This design was run with a modified .lib file in place of the original IHP SG13G2 PDK's. Gate delays, capacitances and power were changed (see the excerpt below), so these are not the results of the original IHP SG13G2. The PDK's .lef, .gds and wire RC files are unchanged.

$ cat src/rtl/cep_loop_seq_pkg.sv
// Shared definitions for the cepstral nested-loop sequencer.
package cep_loop_seq_pkg;

   // Sequencer FSM encoding
   typedef enum logic [1:0] {
      StIdle = 2'd0,
      StRun  = 2'd1,
      StDone = 2'd2
   } cep_state_t;

   localparam int unsigned IDX_W_DEF = 7;

   // MFCC defaults: 13 cepstral coefficients over 26 mel filters
   localparam int unsigned NUM_CEP_LAST  = 12;
   localparam int unsigned NUM_FILT_LAST = 25;

endpackage

$ cat src/rtl/cep_loop_cnt.sv
// Single loop counter: counts 0..last, flags the last value and wraps on enable.
module cep_loop_cnt
   import cep_loop_seq_pkg::*;
#(
   parameter int unsigned IDX_W = IDX_W_DEF
) (
   input  logic             clk,
   input  logic             rst,
   input  logic             clear,
   input  logic             en,
   input  logic [IDX_W-1:0] last,
   output logic [IDX_W-1:0] count,
   output logic             over
);

   logic [IDX_W-1:0] count_q;

   assign count = count_q;
   assign over  = (count_q == last);

   // Counter register; clear wins over enable, wrap happens only through the last-compare
   always_ff @(posedge clk or posedge rst) begin
      if (rst) begin
         count_q <= '0;
      end else if (clear) begin
         count_q <= '0;
      end else if (en) begin
         count_q <= over ? '0 : count_q + 1'b1;
      end
   end

endmodule

$ cat src/rtl/cep_loop_seq.sv
// Nested (coefficient, filter) loop sequencer feeding the cepstral MAC over valid/ready.
module cep_loop_seq
   import cep_loop_seq_pkg::*;
#(
   parameter int unsigned IDX_W = IDX_W_DEF
) (
   input  logic             clk,
   input  logic             rst,
   input  logic             start,
   input  logic             abort,
   input  logic [IDX_W-1:0] cfg_coef_last,
   input  logic [IDX_W-1:0] cfg_filt_last,
   output logic             busy,
   output logic             done,
   output logic             out_valid,
   input  logic             out_ready,
   output logic [IDX_W-1:0] out_coef_idx,
   output logic [IDX_W-1:0] out_filt_idx,
   output logic             out_first,
   output logic             out_last_filt,
   output logic             out_last
);

   cep_state_t       state_q, state_d;
   logic [IDX_W-1:0] coef_last_q, filt_last_q;
   logic [IDX_W-1:0] coef_idx, filt_idx;
   logic             coef_over, filt_over;
   logic             start_acc, handshake, advance;

   assign start_acc = (state_q == StIdle) & start & ~abort;
   assign handshake = out_valid & out_ready;
   // An aborted beat is consumed downstream but must not move the indices
   assign advance   = handshake & ~abort;

   cep_loop_cnt #(
      .IDX_W (IDX_W)
   ) u_filt_cnt (
      .clk   (clk),
      .rst   (rst),
      .clear (start_acc),
      .en    (advance),
      .last  (filt_last_q),
      .count (filt_idx),
      .over  (filt_over)
   );

   cep_loop_cnt #(
      .IDX_W (IDX_W)
   ) u_coef_cnt (
      .clk   (clk),
      .rst   (rst),
      .clear (start_acc),
      .en    (advance & filt_over),
      .last  (coef_last_q),
      .count (coef_idx),
      .over  (coef_over)
   );

   // State and latched loop bounds
   always_ff @(posedge clk or posedge rst) begin
      if (rst) begin
         state_q     <= StIdle;
         coef_last_q <= '0;
         filt_last_q <= '0;
      end else begin
         state_q <= state_d;
         if (start_acc) begin
            coef_last_q <= cfg_coef_last;
            filt_last_q <= cfg_filt_last;
         end
      end
   end

   // Next-state logic
   always_comb begin
      state_d = state_q;
      unique case (state_q)
         StIdle: if (start_acc) state_d = StRun;
         StRun: begin
            if (abort) begin
               state_d = StIdle;
            end else if (handshake & filt_over & coef_over) begin
               state_d = StDone;
            end
         end
         StDone:  state_d = StIdle;
         default: state_d = StIdle;
      endcase
   end

   // Outputs decoded from state and indices; flags qualified by valid
   always_comb begin
      busy          = (state_q == StRun) | (state_q == StDone);
      done          = (state_q == StDone);
      out_valid     = (state_q == StRun);
      out_coef_idx  = coef_idx;
      out_filt_idx  = filt_idx;
      out_first     = out_valid & (filt_idx == '0);
      out_last_filt = out_valid & filt_over;
      out_last      = out_valid & filt_over & coef_over;
   end

endmodule

$ cat config.mk
export PLATFORM = ihp-sg13g2
export DESIGN_NAME = cep_loop_seq
export DESIGN_NICKNAME = d
export VERILOG_FILES = /design/src/rtl/cep_loop_seq_pkg.sv /design/src/rtl/cep_loop_cnt.sv /design/src/rtl/cep_loop_seq.sv
export SDC_FILE = /design/constraint.sdc
export NUM_CORES = 1
export LEC_CHECK = 0
export ABC_AREA = 1
export BUFFER_PORTS_ARGS = -buffer_cell sg13g2_buf_2
export CAP_MARGIN = 20
export CORE_ASPECT_RATIO = 1.5
export CORE_MARGIN = 20
export CORE_UTILIZATION = 36
export DETAILED_ROUTE_END_ITERATION = 8
export LIB_FILES = /design/modified/sg13g2_stdcell_typ_1p20V_25C.lib
export PLACE_DENSITY = 0.68
export SYNTH_ARGS = -nofsm -noshare
export SYNTH_HDL_FRONTEND = slang
export SYNTH_SLANG_ARGS = --single-unit
$ cat constraint.sdc
create_clock -name clk -period 2.06 [get_ports clk]
set_input_delay 0.412 -clock clk [delete_from_list [all_inputs] [get_ports clk]]
set_output_delay 0.412 -clock clk [all_outputs]
set_load 0.03 [all_outputs]
$ cat ihp-sg13g2_excerpts/config.mk
# Some lines of ihp-sg13g2/config.mk
# The design's config.mk overrides what is set with ?=.
export DONT_USE_CELLS += \
sg13g2_lgcp_1 \
sg13g2_sighold \
sg13g2_slgcp_1 \
sg13g2_dfrbp_2
export MIN_ROUTING_LAYER    ?= Metal2
export MAX_ROUTING_LAYER    ?= Metal5
$ cat ihp-sg13g2_excerpts/tech.lef
# Some lines of ihp-sg13g2/lef/sg13g2_tech.lef
LAYER Metal1
  TYPE ROUTING ;
  DIRECTION HORIZONTAL ;
  PITCH 0.42 ;
  WIDTH 0.16 ;
END Metal1
LAYER Metal2
  TYPE ROUTING ;
  DIRECTION VERTICAL ;
  PITCH 0.48 ;
  WIDTH 0.20 ;
END Metal2
LAYER Metal3
  TYPE ROUTING ;
  DIRECTION HORIZONTAL ;
  PITCH 0.42 ;
  WIDTH 0.20 ;
END Metal3
LAYER Metal4
  TYPE ROUTING ;
  DIRECTION VERTICAL ;
  PITCH 0.48 ;
  WIDTH 0.20 ;
END Metal4
LAYER Metal5
  TYPE ROUTING ;
  DIRECTION HORIZONTAL ;
  PITCH 0.42 ;
  WIDTH 0.20 ;
END Metal5
# Some lines of ihp-sg13g2/lef/sg13g2_stdcell.lef
SITE CoreSite
  CLASS CORE ;
  SIZE 0.48 BY 3.78 ;
END CoreSite
$ cat ihp-sg13g2_excerpts/setRC.tcl
# Some lines of ihp-sg13g2/setRC.tcl
# kohm/um and pF/um, for estimates until the routed wires are extracted.
set_layer_rc -layer Metal2 -resistance 2.53519E-03 -capacitance 1.69121E-04
set_layer_rc -layer Metal3 -resistance 1.54329E-03 -capacitance 1.82832E-04
set_layer_rc -layer Metal4 -resistance 6.31424E-04 -capacitance 1.66454E-04
set_layer_rc -layer Metal5 -resistance 6.84051E-04 -capacitance 8.57431E-05
set_wire_rc -signal -resistance 2.07259E-03 -capacitance 1.73072E-04
set_wire_rc -clock -resistance 2.48603E-03 -capacitance 1.44812E-04
$ cat ihp-sg13g2_excerpts/modified/cells.lib
/* modified .lib: these are not the original PDK's values */
/* An excerpt, not the whole library; the values are the modified ones that the flow read. Cells:
   for some kinds of gate, the type with the most instances after synthesis (run 1). Some cells of
   the worst setup path after layout (run 1) are included. Delay tables are given for some arcs of
   that path, cut to the rows and columns near its slews and loads. Where several tables fit an
   arc's edges, the slowest sets its delay; tables that set no delay on this path are left out. The
   other tables are samples, cut to their first index points. Other cells, attributes and tables are
   omitted. */
/* /design/modified/sg13g2_stdcell_typ_1p20V_25C.lib (modified) */
library (sg13g2_stdcell_typ_1p20V_25C) {
  delay_model : table_lookup;
  capacitive_load_unit (1,pf);
  leakage_power_unit : "1pW";
  time_unit : "1ns";
  voltage_unit : "1V";
  input_threshold_pct_fall : 50;
  input_threshold_pct_rise : 50;
  nom_voltage : 1.2;
  output_threshold_pct_fall : 50;
  output_threshold_pct_rise : 50;
  slew_lower_threshold_pct_fall : 20;
  slew_lower_threshold_pct_rise : 20;
  slew_upper_threshold_pct_fall : 80;
  slew_upper_threshold_pct_rise : 80;
  power_lut_template (POWER_7x7ds1) {
    variable_1 : input_transition_time;
    variable_2 : total_output_net_capacitance;
  }
  lu_table_template (TIMING_DELAY_7x7ds1) {
    variable_1 : input_net_transition;
    variable_2 : total_output_net_capacitance;
  }
  power_lut_template (passive_POWER_7x1ds1) {
    variable_1 : input_transition_time;
  }
  cell (sg13g2_a21oi_1) {
    area : 9.072;
    cell_leakage_power : 196.9;
    pin (Y) {
      direction : "output";
      function : "!((A1*A2)+B1)";
      max_capacitance : 0.3;
      timing () {
        related_pin : "A1";
        timing_sense : negative_unate;
        timing_type : combinational;
        cell_rise (TIMING_DELAY_7x7ds1) {
          index_1 ("0.0186, 0.0966");
          index_2 ("0.001, 0.0234");
          values ( \
            "0.0581686, 0.221592", \
            "0.0900833, 0.261841" \
          );
        }
      }
    }
    pin (A1) {
      direction : "input";
      capacitance : 0.00271253;
    }
    pin (A2) {
      direction : "input";
      capacitance : 0.00274454;
    }
    pin (B1) {
      direction : "input";
      capacitance : 0.00259046;
    }
  }
  cell (sg13g2_buf_16) {
    area : 45.36;
    cell_leakage_power : 2396.72;
    pin (X) {
      direction : "output";
      function : "A";
      max_capacitance : 4.8;
    }
    pin (A) {
      direction : "input";
      capacitance : 0.0161974;
    }
  }
  cell (sg13g2_buf_2) {
    area : 9.072;
    pin (X) {
      direction : "output";
      function : "A";
      max_capacitance : 0.6;
      timing () {
        related_pin : "A";
        timing_sense : positive_unate;
        timing_type : combinational;
        cell_rise (TIMING_DELAY_7x7ds1) {
          index_1 ("0.0186, 0.0966");
          index_2 ("0.001, 0.0468");
          values ( \
            "0.0695247, 0.15649", \
            "0.11595, 0.204257" \
          );
        }
      }
    }
    pin (A) {
      direction : "input";
      capacitance : 0.0024883;
    }
  }
  cell (sg13g2_dfrbpq_1) {
    area : 48.9888;
    cell_leakage_power : 934.244;
    pin (Q) {
      direction : "output";
      function : "IQ";
      max_capacitance : 0.3;
      timing () {
        related_pin : "CLK";
        timing_sense : non_unate;
        timing_type : rising_edge;
        cell_rise (TIMING_DELAY_7x7ds1) {
          index_1 ("0.0186, 0.0966");
          index_2 ("0.0234, 0.039");
          values ( \
            "0.325687, 0.389362", \
            "0.381762, 0.445607" \
          );
        }
      }
    }
    pin (CLK) {
      direction : "input";
      capacitance : 0.00301895;
      internal_power () {
        rise_power (passive_POWER_7x1ds1) {
          index_1 ("0.0186, 0.0966");
          values ( \
            "0.0104945, 0.0101275" \
          );
        }
      }
    }
    pin (D) {
      direction : "input";
      capacitance : 0.00154739;
    }
    pin (RESET_B) {
      direction : "input";
      capacitance : 0.00554446;
    }
    ff (IQ,IQN) {
      clear : "RESET_B'";
      clocked_on : "CLK";
      next_state : "D";
    }
  }
  cell (sg13g2_inv_1) {
    area : 5.4432;
    cell_leakage_power : 147.427;
    pin (Y) {
      direction : "output";
      function : "!(A)";
      max_capacitance : 0.3;
      timing () {
        related_pin : "A";
        timing_sense : negative_unate;
        timing_type : combinational;
        cell_rise (TIMING_DELAY_7x7ds1) {
          index_1 ("0.0186, 0.0966");
          index_2 ("0.001, 0.0234, 0.039");
          values ( \
            "0.0228268, 0.0942356, 0.142232", \
            "0.0442151, 0.141391, 0.1913" \
          );
        }
      }
    }
    pin (A) {
      direction : "input";
      capacitance : 0.00232263;
    }
  }
  cell (sg13g2_mux2_1) {
    area : 18.144;
    cell_leakage_power : 298.07;
    pin (X) {
      direction : "output";
      function : "(!S*A0)+(S*A1)";
      max_capacitance : 0.3;
      timing () {
        related_pin : "A0";
        timing_sense : positive_unate;
        timing_type : combinational;
        cell_rise (TIMING_DELAY_7x7ds1) {
          index_1 ("0.0186, 0.0966, 0.174");
          index_2 ("0.001, 0.0234");
          values ( \
            "0.0909821, 0.172309", \
            "0.13188, 0.213591", \
            "0.159711, 0.24245" \
          );
        }
      }
      internal_power () {
        related_pin : "S";
        rise_power (POWER_7x7ds1) {
          index_1 ("0.0186, 0.0966, 0.174");
          index_2 ("0.001, 0.0234");
          values ( \
            "0.00943984, 0.00983566", \
            "0.00934485, 0.0097206", \
            "0.0093124, 0.00961452" \
          );
        }
      }
    }
    pin (A0) {
      direction : "input";
      capacitance : 0.00233566;
    }
    pin (A1) {
      direction : "input";
      capacitance : 0.00242307;
    }
    pin (S) {
      direction : "input";
      capacitance : 0.00424226;
    }
  }
  cell (sg13g2_nand2_1) {
    area : 7.2576;
    cell_leakage_power : 137.305;
    pin (Y) {
      direction : "output";
      function : "!(A*B)";
      max_capacitance : 0.3;
    }
    pin (A) {
      direction : "input";
      capacitance : 0.00317452;
    }
    pin (B) {
      direction : "input";
      capacitance : 0.00327593;
    }
  }
  cell (sg13g2_nand3_1) {
    area : 9.072;
    pin (Y) {
      direction : "output";
      function : "!(A*B*C)";
      max_capacitance : 0.3;
      timing () {
        related_pin : "A";
        timing_sense : negative_unate;
        timing_type : combinational;
        cell_fall (TIMING_DELAY_7x7ds1) {
          index_1 ("0.0186, 0.0966, 0.174");
          index_2 ("0.001, 0.0234, 0.039");
          values ( \
            "0.0566692, 0.232513, 0.352565", \
            "0.0895526, 0.280034, 0.400769", \
            "0.110467, 0.325504, 0.448628" \
          );
        }
      }
    }
    pin (A) {
      direction : "input";
      capacitance : 0.00316775;
    }
    pin (B) {
      direction : "input";
      capacitance : 0.00331044;
    }
    pin (C) {
      direction : "input";
      capacitance : 0.00327709;
    }
  }
  cell (sg13g2_nor2_1) {
    area : 7.2576;
    cell_leakage_power : 102.825;
    pin (Y) {
      direction : "output";
      function : "!(A+B)";
      max_capacitance : 0.3;
      timing () {
        related_pin : "B";
        timing_sense : negative_unate;
        timing_type : combinational;
        cell_rise (TIMING_DELAY_7x7ds1) {
          index_1 ("0.0966, 0.174, 0.3294");
          index_2 ("0.001, 0.0234");
          values ( \
            "0.0734811, 0.256017", \
            "0.0890495, 0.297926", \
            "0.110296, 0.371531" \
          );
        }
      }
    }
    pin (A) {
      direction : "input";
      capacitance : 0.00291905;
    }
    pin (B) {
      direction : "input";
      capacitance : 0.0028023;
    }
  }
  cell (sg13g2_o21ai_1) {
    area : 9.072;
    cell_leakage_power : 257.079;
    pin (Y) {
      direction : "output";
      function : "!((A1+A2)*B1)";
      max_capacitance : 0.3;
      timing () {
        related_pin : "A1";
        timing_sense : negative_unate;
        timing_type : combinational;
        cell_rise (TIMING_DELAY_7x7ds1) {
          index_1 ("0.0186, 0.0966");
          index_2 ("0.001, 0.0234, 0.039");
          values ( \
            "0.0655047, 0.219154, 0.324364", \
            "0.0934413, 0.250911, 0.356399" \
          );
        }
      }
    }
    pin (A1) {
      direction : "input";
      capacitance : 0.00418072;
    }
    pin (A2) {
      direction : "input";
      capacitance : 0.00414234;
    }
    pin (B1) {
      direction : "input";
      capacitance : 0.00397994;
    }
  }
  cell (sg13g2_xnor2_1) {
    area : 14.5152;
    cell_leakage_power : 436.278;
    pin (Y) {
      direction : "output";
      function : "!(A^B)";
      max_capacitance : 0.3;
      timing () {
        related_pin : "A";
        timing_sense : positive_unate;
        timing_type : combinational;
        when : "B";
        cell_rise (TIMING_DELAY_7x7ds1) {
          index_1 ("0.0966, 0.174, 0.3294");
          index_2 ("0.001, 0.0234");
          values ( \
            "0.137161, 0.228192", \
            "0.165139, 0.257636", \
            "0.205575, 0.300996" \
          );
        }
      }
      internal_power () {
        related_pin : "B";
        rise_power (POWER_7x7ds1) {
          index_1 ("0.0186, 0.0966, 0.174");
          index_2 ("0.001, 0.0234");
          values ( \
            "0.00684101, 0.00681258", \
            "0.00655102, 0.0066866", \
            "0.00655582, 0.00669859" \
          );
        }
      }
    }
    pin (A) {
      direction : "input";
      capacitance : 0.00460987;
    }
    pin (B) {
      direction : "input";
      capacitance : 0.00417241;
    }
  }
}
# results with the modified .lib
After elaboration in Yosys (flattened, before gate mapping)

Cells that the tools add are included.

Flip-flop bits (word level): 30
Bits of input ports: 19
Output and inout bits: 20
Logic and storage cells: 40

$add $sub $neg: 2
Eq/ne operators: 6
Multiplexer cells: 10
Bitwise logic cells: 12
Reduce and logical (&&, ||, !) cells: 5

Operators by type and width:

| cell                                                  | count |
|---|---|
| 2-to-1 mux 7 bit                                      | 6 |
| adder 7 x 1 -> 7 bit, second input constant           | 2 |
| == test 7 bit                                         | 2 |
| AND 1 bit                                             | 10 |
| logical NOT 7 bit                                     | 1 |
| 2-to-1 mux 2 bit                                      | 3 |
| case mux 2 bit (2 select lines)                       | 1 |
| nonzero test 2 bit                                    | 2 |
| inequality test 3 x 2 -> 1 bit, second input constant | 1 |
| == test 2 x 1 -> 1 bit, second input constant         | 1 |
| == test 2 bit, second input constant                  | 1 |
| logical NOT 2 bit                                     | 1 |
| inequality test 2 bit, second input constant          | 1 |
| AND reduction 2 bit                                   | 1 |
| NOT 1 bit                                             | 1 |
| bitwise OR 1 bit                                      | 1 |

Longest topological paths before layout

Gate-level depths: netlist (run 1).

Word-level depth: 7
Gate-level depth with buffers: 10
Gate-level depth less buffers: 9

Modules after synthesis

A second synthesis (run 1) with hierarchy kept.

Cell total of the unflattened synthesis: 168
Area total of the unflattened synthesis: 2903.0 um^2

By module, submodules not included:

| module       | times used | cells each | area an instance (um^2) | seq. area each (um^2) |
|---|---|---|---|---|
| cep_loop_cnt | 2          | 54         | 791.1                   | 342.9 |
| cep_loop_seq | 1          | 60         | 1320.9                  | 783.8 |

Worst setup path after synthesis (run 1)

OpenSTA, ideal clock, no wires.

Path kind: register to register
From: reg u_filt_cnt.count_q[0], in the netlist u_filt_cnt.count[0]
To: reg state_q[1]
Setup time: 189 ps
Arrival: 1565 ps
Slack: 306 ps
Stages on the path, launching flop included: 8
Path buffers: 0
Cells stage by stage: dfrbpq_1 -> xnor2_1 -> inv_1 -> nor2_1 -> nand2_1 -> nor3_1 -> nand3_1 -> a21oi_1

Word-level cells in the longest chain between the ends: 5

Ends and longest elaborated chain:

| what                                            | RTL line           | text |
|---|---|---|
| from (decl)                                     | cep_loop_cnt.sv:16 | `logic [IDX_W-1:0] count_q;` |
| from (signal assigned)                          | cep_loop_cnt.sv:28 | `count_q <= over ? '0 : count_q + 1'b1;` |
| == test 7 bit                                   | cep_loop_cnt.sv:19 | `assign over = (count_q == last);` |
| AND 1 bit (2 in a row)                          | cep_loop_seq.sv:82 | `end else if (handshake & filt_over & coef_over) begin` |
| inequality test 3 x 2 -> 1 bit (no source line) | n/a                |  |
| AND reduction 2 bit (no source line)            | n/a                |  |
| to (signal assigned)                            | cep_loop_seq.sv:62 | `state_q <= StIdle;` |
| to (signal assigned)                            | cep_loop_seq.sv:66 | `state_q <= state_d;` |
| to (decl)                                       | cep_loop_seq.sv:24 | `cep_state_t state_q, state_d;` |

No other way between the ends.
A chain may end at the register's enable or synchronous reset.

Final worst setup path (run 1)

From: reg u_filt_cnt.count_q[5], in the netlist u_filt_cnt.count[5]
To: out out_last

Word-level cells in the longest chain between the ends: 3

Ends and longest elaborated chain:

| what                   | RTL line            | text |
|---|---|---|
| == test 7 bit          | cep_loop_cnt.sv:19  |  |
| AND 1 bit (2 in a row) | cep_loop_seq.sv:100 | `out_last = out_valid & filt_over & coef_over;` |
| to (decl)              | cep_loop_seq.sv:21  | `output logic out_last` |

No other way between the ends.

Cells and area after synthesis (run 1), for the excerpt's cell types

Cells by type:

| cell type                     | count | area (um^2) |
|---|---|---|
| dfrbpq_1                      | 30    | 1469.7 |
| nand2_1                       | 20    | 145.2 |
| xnor2_1                       | 19    | 275.8 |
| nor2_1                        | 16    | 116.1 |
| mux2_1                        | 14    | 254.0 |
| inv_1                         | 13    | 70.8 |
| o21ai_1                       | 11    | 99.8 |
| nand3_1                       | 9     | 81.6 |
| a21oi_1                       | 3     | 27.2 |
| buf_16                        | 1     | 45.4 |
| buf_2                         | 1     | 9.1 |
| types not in the excerpt (12) | 39    | 413.7 |
| total                         | 176   | 3008.3 |

Cell delays on the worst setup path of the routed design (run 1)

With extracted wires. A load is pins plus wire; the timer also models wire resistance, so a delay can differ from the table's value at that load.

Path kind: register to output
Clock arrival at the launching flip-flop: 0.2800 ns

Arc by arc:

| cell type | arc    | edges      | input wire delay (ns) | slew at the input (ns) | fanout | load (pF) | arc delay (ns) | output arrival (ns) |
|---|---|---|---|---|---|---|---|---|
| dfrbpq_1  | CLK->Q | rise->rise | 0.0000                | 0.0528                 | 6      | 0.0341    | 0.3937         | 0.6737 |
| xnor2_1   | A->Y   | rise->rise | 0.0005                | 0.2112                 | 1      | 0.0044    | 0.1889         | 0.8630 |
| nand2_1   | A->Y   | rise->fall | 0.0000                | 0.1115                 | 1      | 0.0062    | 0.1064         | 0.9694 |
| nor2_2    | B->Y   | fall->rise | 0.0001                | 0.0782                 | 2      | 0.0124    | 0.1089         | 1.0784 |
| nand3_1   | A->Y   | rise->fall | 0.0001                | 0.0941                 | 2      | 0.0093    | 0.1588         | 1.2373 |
| nor2_1    | B->Y   | fall->rise | 0.0001                | 0.1363                 | 1      | 0.0049    | 0.1154         | 1.3528 |
| buf_2     | A->X   | rise->rise | 0.0000                | 0.0966                 | 1      | 0.0340    | 0.1792         | 1.5321 |

Arrival: 1.5327 ns
Data required time: 1.6480 ns
Slack: 0.1153 ns

# results with the modified .lib
==> results.toml, run 1 <==
[synthesis]
synth_most_common_cell = "dfrbpq_1"
ys.flop_type = "dfrbpq_1"
synth_top_area_share = 0.489
syn_inst = 176
ys_ff_latch = 30
synth_cell_types = 23
syn_area_per_cell_um2 = 17.1
syn_area_um2 = 3010
synth_common_cells = "dfrbpq_1 (30), nand2_1 (20), xnor2_1 (19), nor2_1 (16), mux2_1 (14)"
synth-seq-area-share = 0.489
yosys_warnings = 1
synth_nets = 195
synth_area_leader_cell = "dfrbpq_1"
synth_area_leaders = "dfrbpq_1 (49%), xnor2_1 (9.2%), mux2_1 (8.4%)"

[floorplanning]
core_area_um2 = 7870
ios = 39
start_util = 0.382
core.rowCount = 28
die_w_um = 115
die_area_um2 = 17400
die_h_um = 152
taps = 0

[final_layout]
stdcell_area_um2 = 3510
stdcell_count = 229
multiInputGateArea_um2 = 1370
seqCellArea_um2 = 1480
fillers = 497
syn2layout_area_growth_pct = 16.8
drive_above_1_share = 0.306
fin_nets = 248
diodes = 0

[clock_network]
clock_path_buffers = 2
root_buffer = "buf_4"
htree_levels = 3
holdBufCountCts = 0
insertion_delay_ns = 0.28
cts_tree = "done"
clkSlewWorstSetupHoldPaths_ns = 0.05
cts_buffers = 9
cts.sinks = 30

[sta]
setup_tns_ns = 0
final_hold_viol_count = 0
finClkSkew_ns = 0.00797
min_period_ns = 1.94
rsz0062_at_grt = "no"
final.period_utilization = 0.944
worst_pin_slew_ns = 0.360
setup_viol_count_final = 0
final_max_slew_viol_count = 0
relSlewSlack = 0.856
drv_fanout = 0
fmax_mhz = 514

[placed_design]
place_congestion = 0.488
place_area_um2 = 3350
dp_hpwl_um = 4570
port_buffers = 38
numPlacedInstances = 218

[power_and_ir_drop]
peakVddDrop_mv = 5.07
pwr-share-clk = 0.169
p_switching_uw = 484
pwr-share-seq = 0.574
power.density_nw_per_um2 = 498
power.share.switching = 0.276
combPwrFrac = 0.257
totalPowerFinal_mw = 1.75
p_int_mw = 1.27
static-leakage-power_nw = 657

[worst_setup_path]
cp-start-kind = "flop"
startpoint = "u_filt_cnt.count[5]$_DFFE_PP0P_"
rr_endpoint = "u_coef_cnt.count[5]$_DFFE_PP0P_"
worstReg2RegStart = "u_filt_cnt.count[5]$_DFFE_PP0P_"
cp_max_fo = 6
crit_type = "reg2out"
cp-end-kind = "output port"
crit_arrival_ns = 1.53
crit_required_ns = 1.65
rrSetupSlack_ns = 0.34
reg2reg_depth = 9

[route]
drc_errors = 0
post_drt_wl_per_cell_um = 24.5
metal3WireLength_um = 2290
wirelength_um = 5610
vias = 1240
viasPerCell = 5.41
drt-metal2-wl_um = 3160
dr.pass1.iters = 4
metal4WireLength_um = 166
drt_iter0_markers = 30
ant_nets = 0

[min_path]
hp-class = "in2reg"
holdCritStartpoint = "cfg_filt_last[5]"
hold_end = "filt_last_q[5]$_DFFE_PP0P_"
worstHoldPathCells = 2

[outcome]
status = "completed"

[global_routing]
grt.overflow.total = 0
grt_pass1_vias = 1273
grt_pass1_wl_um = 8630
antenna_found_initial = 0
grt_start_max_net_pins = 9
grt_usage = 0.0470

[job]
cap_violations = 0
## critical path, cell delays in order (launching register included)
cell and delay [ns]:
dfrbpq_1 0.39, xnor2_1 0.19, nand2_1 0.11, nor2_2 0.11, nand3_1 0.16, nor2_1 0.12
buf_2 0.18
## cell families (layout without fill, tap and decap cells)
kind of cell / after synthesis / count (layout) / synth area share
flops: 30 / 30 / 0.489
compound gates: 16 / 16 / 0.0519
mux: 14 / 14 / 0.0844
buf+inv: 20 / 73 / 0.0549
xor+xnor: 25 / 25 / 0.121
simple gates: 71 / 71 / 0.200
## worst max-delay path by stage
stage / to / cells past startpoint
after floorplan: state_q[1]$_DFFE_PP0P_ / 7
after global placement: u_coef_cnt.count[3]$_DFFE_PP0P_ / 9
after detailed placement: u_coef_cnt.count[5]$_DFFE_PP0P_ / 9
after CTS: out_last / 6
after global routing: out_last / 6
final: out_last / 6
## per-stage QoR
stage,setup WS (ns),hold WS [ns],utilization
2_1_floorplan,0.306,0.423,-
3_3_place_gp,0.345,0.441,0.425
3_5_place_dp,0.330,0.443,0.425
4_1_cts,0.0449,0.360,0.445
5_1_grt,0.00267,0.351,0.446
6_report,0.115,0.370,0.446
## registers in the layout, indices dropped and copies added (netlist names)
name              count
coef_last_q           7
filt_last_q           7
state_q               2
u_coef_cnt.count      7
u_filt_cnt.count      7
## power by group through the flow
| stage | Clock (mW) | Combinational [mW] | Sequential [mW] |
|---|---|---|---|
| after floorplan | 0 | 0.287 | 1.04 |
| after global placement | 0 | 0.453 | 1.01 |
| after detailed placement | 0 | 0.454 | 1.01 |
| after CTS | 0.305 | 0.456 | 1.00 |
| after global routing | 0.322 | 0.496 | 1.02 |
| final | 0.296 | 0.450 | 1.00 |
## cell usage in the layout, fill, tap and decap left out
master,count
inv_2,3
a21oi_2,2
xor2_1,6
inv_1,13
buf_4,11
buf_2,40
nor2_1,16
nand4_1,1
inv_4,1
o21ai_1,11
nor2b_2,2
mux2_1,14
dfrbpq_1,26
nand2_1,20
nand3_1,9
a21oi_1,3
dfrbpq_2,4
nor2_2,3
buf_1,5
nor2b_1,3
nand2_2,4
xnor2_1,19
nor3_1,7
nand2b_1,6
## repair_timing
item,in CTS,in global routing
setup endpoints to repair,0,2
endpoints found under the hold margin,0,0
gates resized for setup,0,4
setup buffers,0,0
## layer usage
layer	global-route usage	part of all wire
Metal5	0	0
Metal4	0.00237	0.030
Metal3	0.0687	0.41
Metal2	0.122	0.56
## cell type report
type,instances,share of cell area
inverter,17,0.0294
clock buffer,11,0.0455
timing repair buffer,45,0.114
multi-input combinational,126,0.391
sequential,30,0.420
Note: power is estimated with default switching activity, not from simulation.
==> run 2, diff against run 1 <==
- CAP_MARGIN: 20 -> not set
- PLACE_DENSITY: 0.68 -> not set
- PLACE_DENSITY_LB_ADDON: not set -> 0.1
- SKIP_CTS_REPAIR_TIMING: not set -> 1
# results with the modified .lib
==> run 2 against run 1 <==
Fmax is 0.22% higher. Worst hold slack got worse by 0.0056 ns. Clock power about the same. Global-route usage is 0.40 points higher. Clock skew fell by 0.0043 ns. Routed wire length rose by 6.7%. Critical endpoint unchanged. First-iteration DRC count is 3.3% lower. Non-clock buffer count rose by 7. Sequential share of layout area shrank 0.77 points. Combinational power is 6.2% higher. Cell area grew 2.4%.
==> results.toml, run 2 (synthesized netlist as in run 1, its figures left out) <==
[worst_setup_path]
cp_max_fo = 6
cp-start-kind = "flop"
worstReg2RegStart = "u_filt_cnt.count[3]$_DFFE_PP0P_"
startpoint = "u_filt_cnt.count[4]$_DFFE_PP0P_"
crit_required_ns = 1.65
cpPeakStageDelay_ns = 0.38
slowest_stage = "dfrbpq_1"
cp-end-kind = "output port"
crit_type = "reg2out"
crit_arrival_ns = 1.53
crit_path_cell_trace = "xnor2_1 > nand2_1 > nor2_2 > nand3_1 > nor2_1 > buf_2"

[global_routing]
grt_pass1_vias = 1360
grt_usage = 0.0510
antenna_found_initial = 0
grt.overflow.total = 0
grt_pass1_wl_um = 9120
grt_start_max_net_pins = 9

[route]
ant_nets = 0
viasPerCell = 5.45
drc_errors = 0
drt-metal2-wl_um = 3680
metal3WireLength_um = 2180
drt_iter0_markers = 29
post_drt_wl_per_cell_um = 25.4
metal4WireLength_um = 129
wirelength_um = 5990
vias = 1286
dr.pass1.iters = 4

[sta]
relSlewSlack = 0.846
whs_ns = 0.364
fmax_mhz = 515
min_period_ns = 1.94
rsz0062_at_grt = "no"
worst_pin_slew_ns = 0.387
final_max_slew_viol_count = 0
setup_viol_count_final = 0
setup_tns_ns = 0
drv_fanout = 0
final.period_utilization = 0.942
finClkSkew_ns = 0.00363
final_hold_viol_count = 0

[floorplanning]
die_w_um = 115
start_util = 0.382
ios = 39
core.rowCount = 28
die_h_um = 152
die_area_um2 = 17400
taps = 0
core_area_um2 = 7870

[clock_network]
cts_buffers = 9
clkSlewWorstSetupHoldPaths_ns = 0.05
cts_tree = "done"
insertion_delay_ns = 0.29
cts.sinks = 30
root_buffer = "buf_4"
htree_levels = 3
clock_path_buffers = 2

[final_layout]
syn2layout_area_growth_pct = 19.5
layout_common_cells = "buf_2 (39), dfrbpq_1 (22), nand2_1 (19), xnor2_1 (19), nor2_1 (16)"
diodes = 0
fin_nets = 255
drive_above_1_share = 0.322
final_common_cell = "buf_2"

[outcome]
status = "completed"

[placed_design]
dp_hpwl_um = 4770
port_buffers = 38
place_congestion = 0.504

[power_and_ir_drop]
static-leakage-power_nw = 639
power.density_nw_per_um2 = 496
peakVddDrop_mv = 3.01

[min_path]
holdCritStartpoint = "cfg_filt_last[5]"
hp-class = "in2reg"

[job]
cap_violations = 0
run 2: cell count changes in the layout (fill, tap and decap cells not counted), sizes merged:
cell | before | now
buf | 56 | 63
run 2: worst paths after layout:
| kind | to | slack, ns | depth (start not counted) |
|---|---|---|---|
| max | out_last | 0.12 | 6 |
| min in group asynchronous | filt_last_q[0]$_DFFE_PP0P_ | 0.49 | 2 |
| min | filt_last_q[5]$_DFFE_PP0P_ | 0.36 | 2 |
| min reg2reg | coef_last_q[3]$_DFFE_PP0P_ | 0.46 | 1 |
| max reg2reg | u_coef_cnt.count[5]$_DFFE_PP0P_ | 0.36 | 9 |
| max in group asynchronous | filt_last_q[4]$_DFFE_PP0P_ | 1.04 | 4 |
run 2: stage by stage:
stage           util  power, mW  area (um2)  setup WS [ns]  instances
4_1_cts        0.446       1.77        3510        0.00529        230
2_1_floorplan      -       1.33        3010          0.306        176
6_report       0.457       1.78        3600          0.120        236
3_5_place_dp   0.426       1.48        3350          0.259        219
3_3_place_gp   0.426       1.47        3350          0.316        219
5_1_grt        0.457       1.89        3600        0.00428        236
run 2: layout make-up:
cell class              count  area [um2]
fillers                   515        4280
flip-flops and latches     30        1480
multi-input cells         126        1380
repair buffers             52         464
clock buffers              11         160
inverters                  17         103
run 2: power breakdown:
| part | total [mW] | internal, mW | switching [mW] |
|---|---|---|---|
| combinational | 0.478 | 0.216 | 0.262 |
| clock | 0.297 | 0.153 | 0.144 |
| sequential | 1.01 | 0.914 | 0.0962 |
run 2: routing by layer:
layer   track usage  share of wire  up-vias
Metal5            0              0        -
Metal4            0          0.022        0
Metal3       0.0683           0.36       17
Metal2        0.142           0.61      553
Metal1            -              -      716
run 2: worst max-delay path: cells and delay by family, from the launching register on:
kind	cells	cell delay [ns]
simple gates	4	0.49
flops	1	0.38
buf+inv	1	0.19
xor+xnor	1	0.18
==> run 3, diff against run 2 <==
--- a/config.mk
+++ b/config.mk
@@ -13,2 +13,3 @@
 export DETAILED_ROUTE_END_ITERATION = 8
+export GPL_TIMING_DRIVEN = 0
 export LIB_FILES = /design/modified/sg13g2_stdcell_typ_1p20V_25C.lib
==> constraint.sdc (replaced) <==
create_clock -name clk -period 2.06 [get_ports clk]
set_input_delay 0.309 -clock clk [delete_from_list [all_inputs] [get_ports clk]]
set_output_delay 0.309 -clock clk [all_outputs]
set_load 0.03 [all_outputs]
# results with the modified .lib
==> run 3 against run 2 <==
Register-to-register slack lost 0.18 ns. Count of clock-buffer cells in the layout did not move. Die area stayed put. Clock power up 1%. Worst hold slack lost 0.11 ns. Critical path depth stayed put. Non-clock buffer count shrank 4. Sequential share of layout area down 0.050 points. Final cell count fell by 1.7%. Clock skew is 0.0021 ns higher. Global-route usage down 0.19 points. Critical path type unchanged. Largest power group unchanged.
==> results.toml, run 3 (synthesized netlist as in run 1, its figures left out) <==
[min_path]
hp-class = "in2reg"
worstHoldPathCells = 2
holdCritStartpoint = "cfg_coef_last[0]"
hold_end = "coef_last_q[0]$_DFFE_PP0P_"

[worst_setup_path]
rr_endpoint = "u_coef_cnt.count[0]$_DFFE_PP0P_"
cp_max_fo = 6
cp-start-kind = "flop"
cp_top_family = "simple AND/OR/NAND/NOR gates"
cp-end-kind = "output port"
cpPeakStageDelay_ns = 0.36
path_depth = 6
crit_path_cell_trace = "xnor2_1 > nand2_1 > nor2_2 > nand3_1 > nor2_1 > buf_2"
rrSetupSlack_ns = 0.18
crit_arrival_ns = 1.59
crit_buf_inv = 1
crit_type = "reg2out"
crit_required_ns = 1.75
slowest_stage = "dfrbpq_1"
reg2reg_depth = 9
worstReg2RegStart = "u_filt_cnt.count[0]$_DFFE_PP0P_"

[sta]
finClkSkew_ns = 0.00576
final_hold_viol_count = 0
setup_ws_ns = 0.165
final_max_slew_viol_count = 0
rsz0062_at_grt = "no"
worst_pin_slew_ns = 0.408
final.period_utilization = 0.920
drv_fanout = 0
relSlewSlack = 0.837
whs_ns = 0.256
setup_tns_ns = 0
fmax_mhz = 528
setup_viol_count_final = 0
min_period_ns = 1.90

[global_routing]
use_metal2 = 0.138
grt_use_metal4 = 0
grt_pass1_vias = 1276
antenna_found_initial = 0
grt_most_used_layer = "Metal2"
grt_start_max_net_pins = 9
grt_pass1_wl_um = 8810
grtUsagemetal3 = 0.0651
grt.overflow.total = 0
grt_usage = 0.0491

[route]
metal3WireLength_um = 2100
viasPerCell = 5.44
post_drt_wl_per_cell_um = 25.0
dr.pass1.iters = 4
drc_errors = 0
wirelength_um = 5810
ant_nets = 0
metal4WireLength_um = 42
drt_iter0_markers = 43
drt-metal2-wl_um = 3660
vias = 1261

[power_and_ir_drop]
power.density_nw_per_um2 = 491
static-leakage-power_nw = 653
totalPowerFinal_mw = 1.75
peakVddDrop_mv = 5.41

[floorplanning]
die_h_um = 152
start_util = 0.382
core_area_um2 = 7870
core.rowCount = 28
die_area_um2 = 17400
ios = 39
die_w_um = 115
taps = 0

[final_layout]
final_common_cell = "buf_2"
final_util = 0.453
syn2layout_area_growth_pct = 18.5
drive_above_1_share = 0.289
diodes = 0
fillers = 491
fin_nets = 251
layout_common_cells = "buf_2 (40), dfrbpq_1 (30), nand2_1 (20), xnor2_1 (19), nor2_1 (16)"
stdcell_area_um2 = 3570
stdcell_count = 232

[clock_network]
htree_levels = 3
cts.sinks = 30
clock_path_buffers = 2
cts_buffers = 9
clkSlewWorstSetupHoldPaths_ns = 0.05
insertion_delay_ns = 0.29
cts_tree = "done"
root_buffer = "buf_4"

[outcome]
status = "completed"

[placed_design]
post-place-ws_ns = 0.135
port_buffers = 38
place_area_um2 = 3400
numPlacedInstances = 221
dp_hpwl_um = 4730
place_congestion = 0.506

[job]
cap_violations = 0
-- run 3: layout make-up --
type | instances | area, um2 | share of cell area
Clock buffer | 11 | 160 | 0.0448
Sequential cell | 30 | 1470 | 0.412
Timing Repair Buffer | 45 | 397 | 0.111
Inverter | 17 | 103 | 0.0290
Multi-Input combinational cell | 126 | 1370 | 0.385
Buffer | 3 | 61.7 | 0.0173
-- run 3: worst max path at each step --
| stage | slack [ns] | endpoint | from |
|---|---|---|---|
| after floorplan | 0.31 | state_q[1]$_DFFE_PP0P_ | u_filt_cnt.count[0]$_DFFE_PP0P_ |
| after global placement | 0.40 | coef_last_q[4]$_DFFE_PP0P_ | rst |
| after detailed placement | 0.13 | u_coef_cnt.count[0]$_DFFE_PP0P_ | u_filt_cnt.count[0]$_DFFE_PP0P_ |
| after CTS | 0.11 | u_coef_cnt.count[0]$_DFFE_PP0P_ | u_filt_cnt.count[0]$_DFFE_PP0P_ |
| after global routing | 0.03 | out_last_filt | u_filt_cnt.count[0]$_DFFE_PP0P_ |
| final | 0.16 | out_last | u_filt_cnt.count[0]$_DFFE_PP0P_ |
-- run 3: power breakdown --
| part | total, mW | switching (mW) | internal [mW] |
|---|---|---|---|
| Sequential | 0.995 | 0.0916 | 0.903 |
| Clock | 0.301 | 0.148 | 0.153 |
| Combinational | 0.455 | 0.248 | 0.208 |
| Total | 1.75 | 0.487 | 1.26 |
-- run 3: routing by layer --
| layer | share of wire | vias to the layer above |
|---|---|---|
| Metal1 | - | 702 |
| Metal2 | 0.63 | 547 |
| Metal3 | 0.36 | 12 |
| Metal4 | 0.0072 | 0 |
| Metal5 | 0 | - |
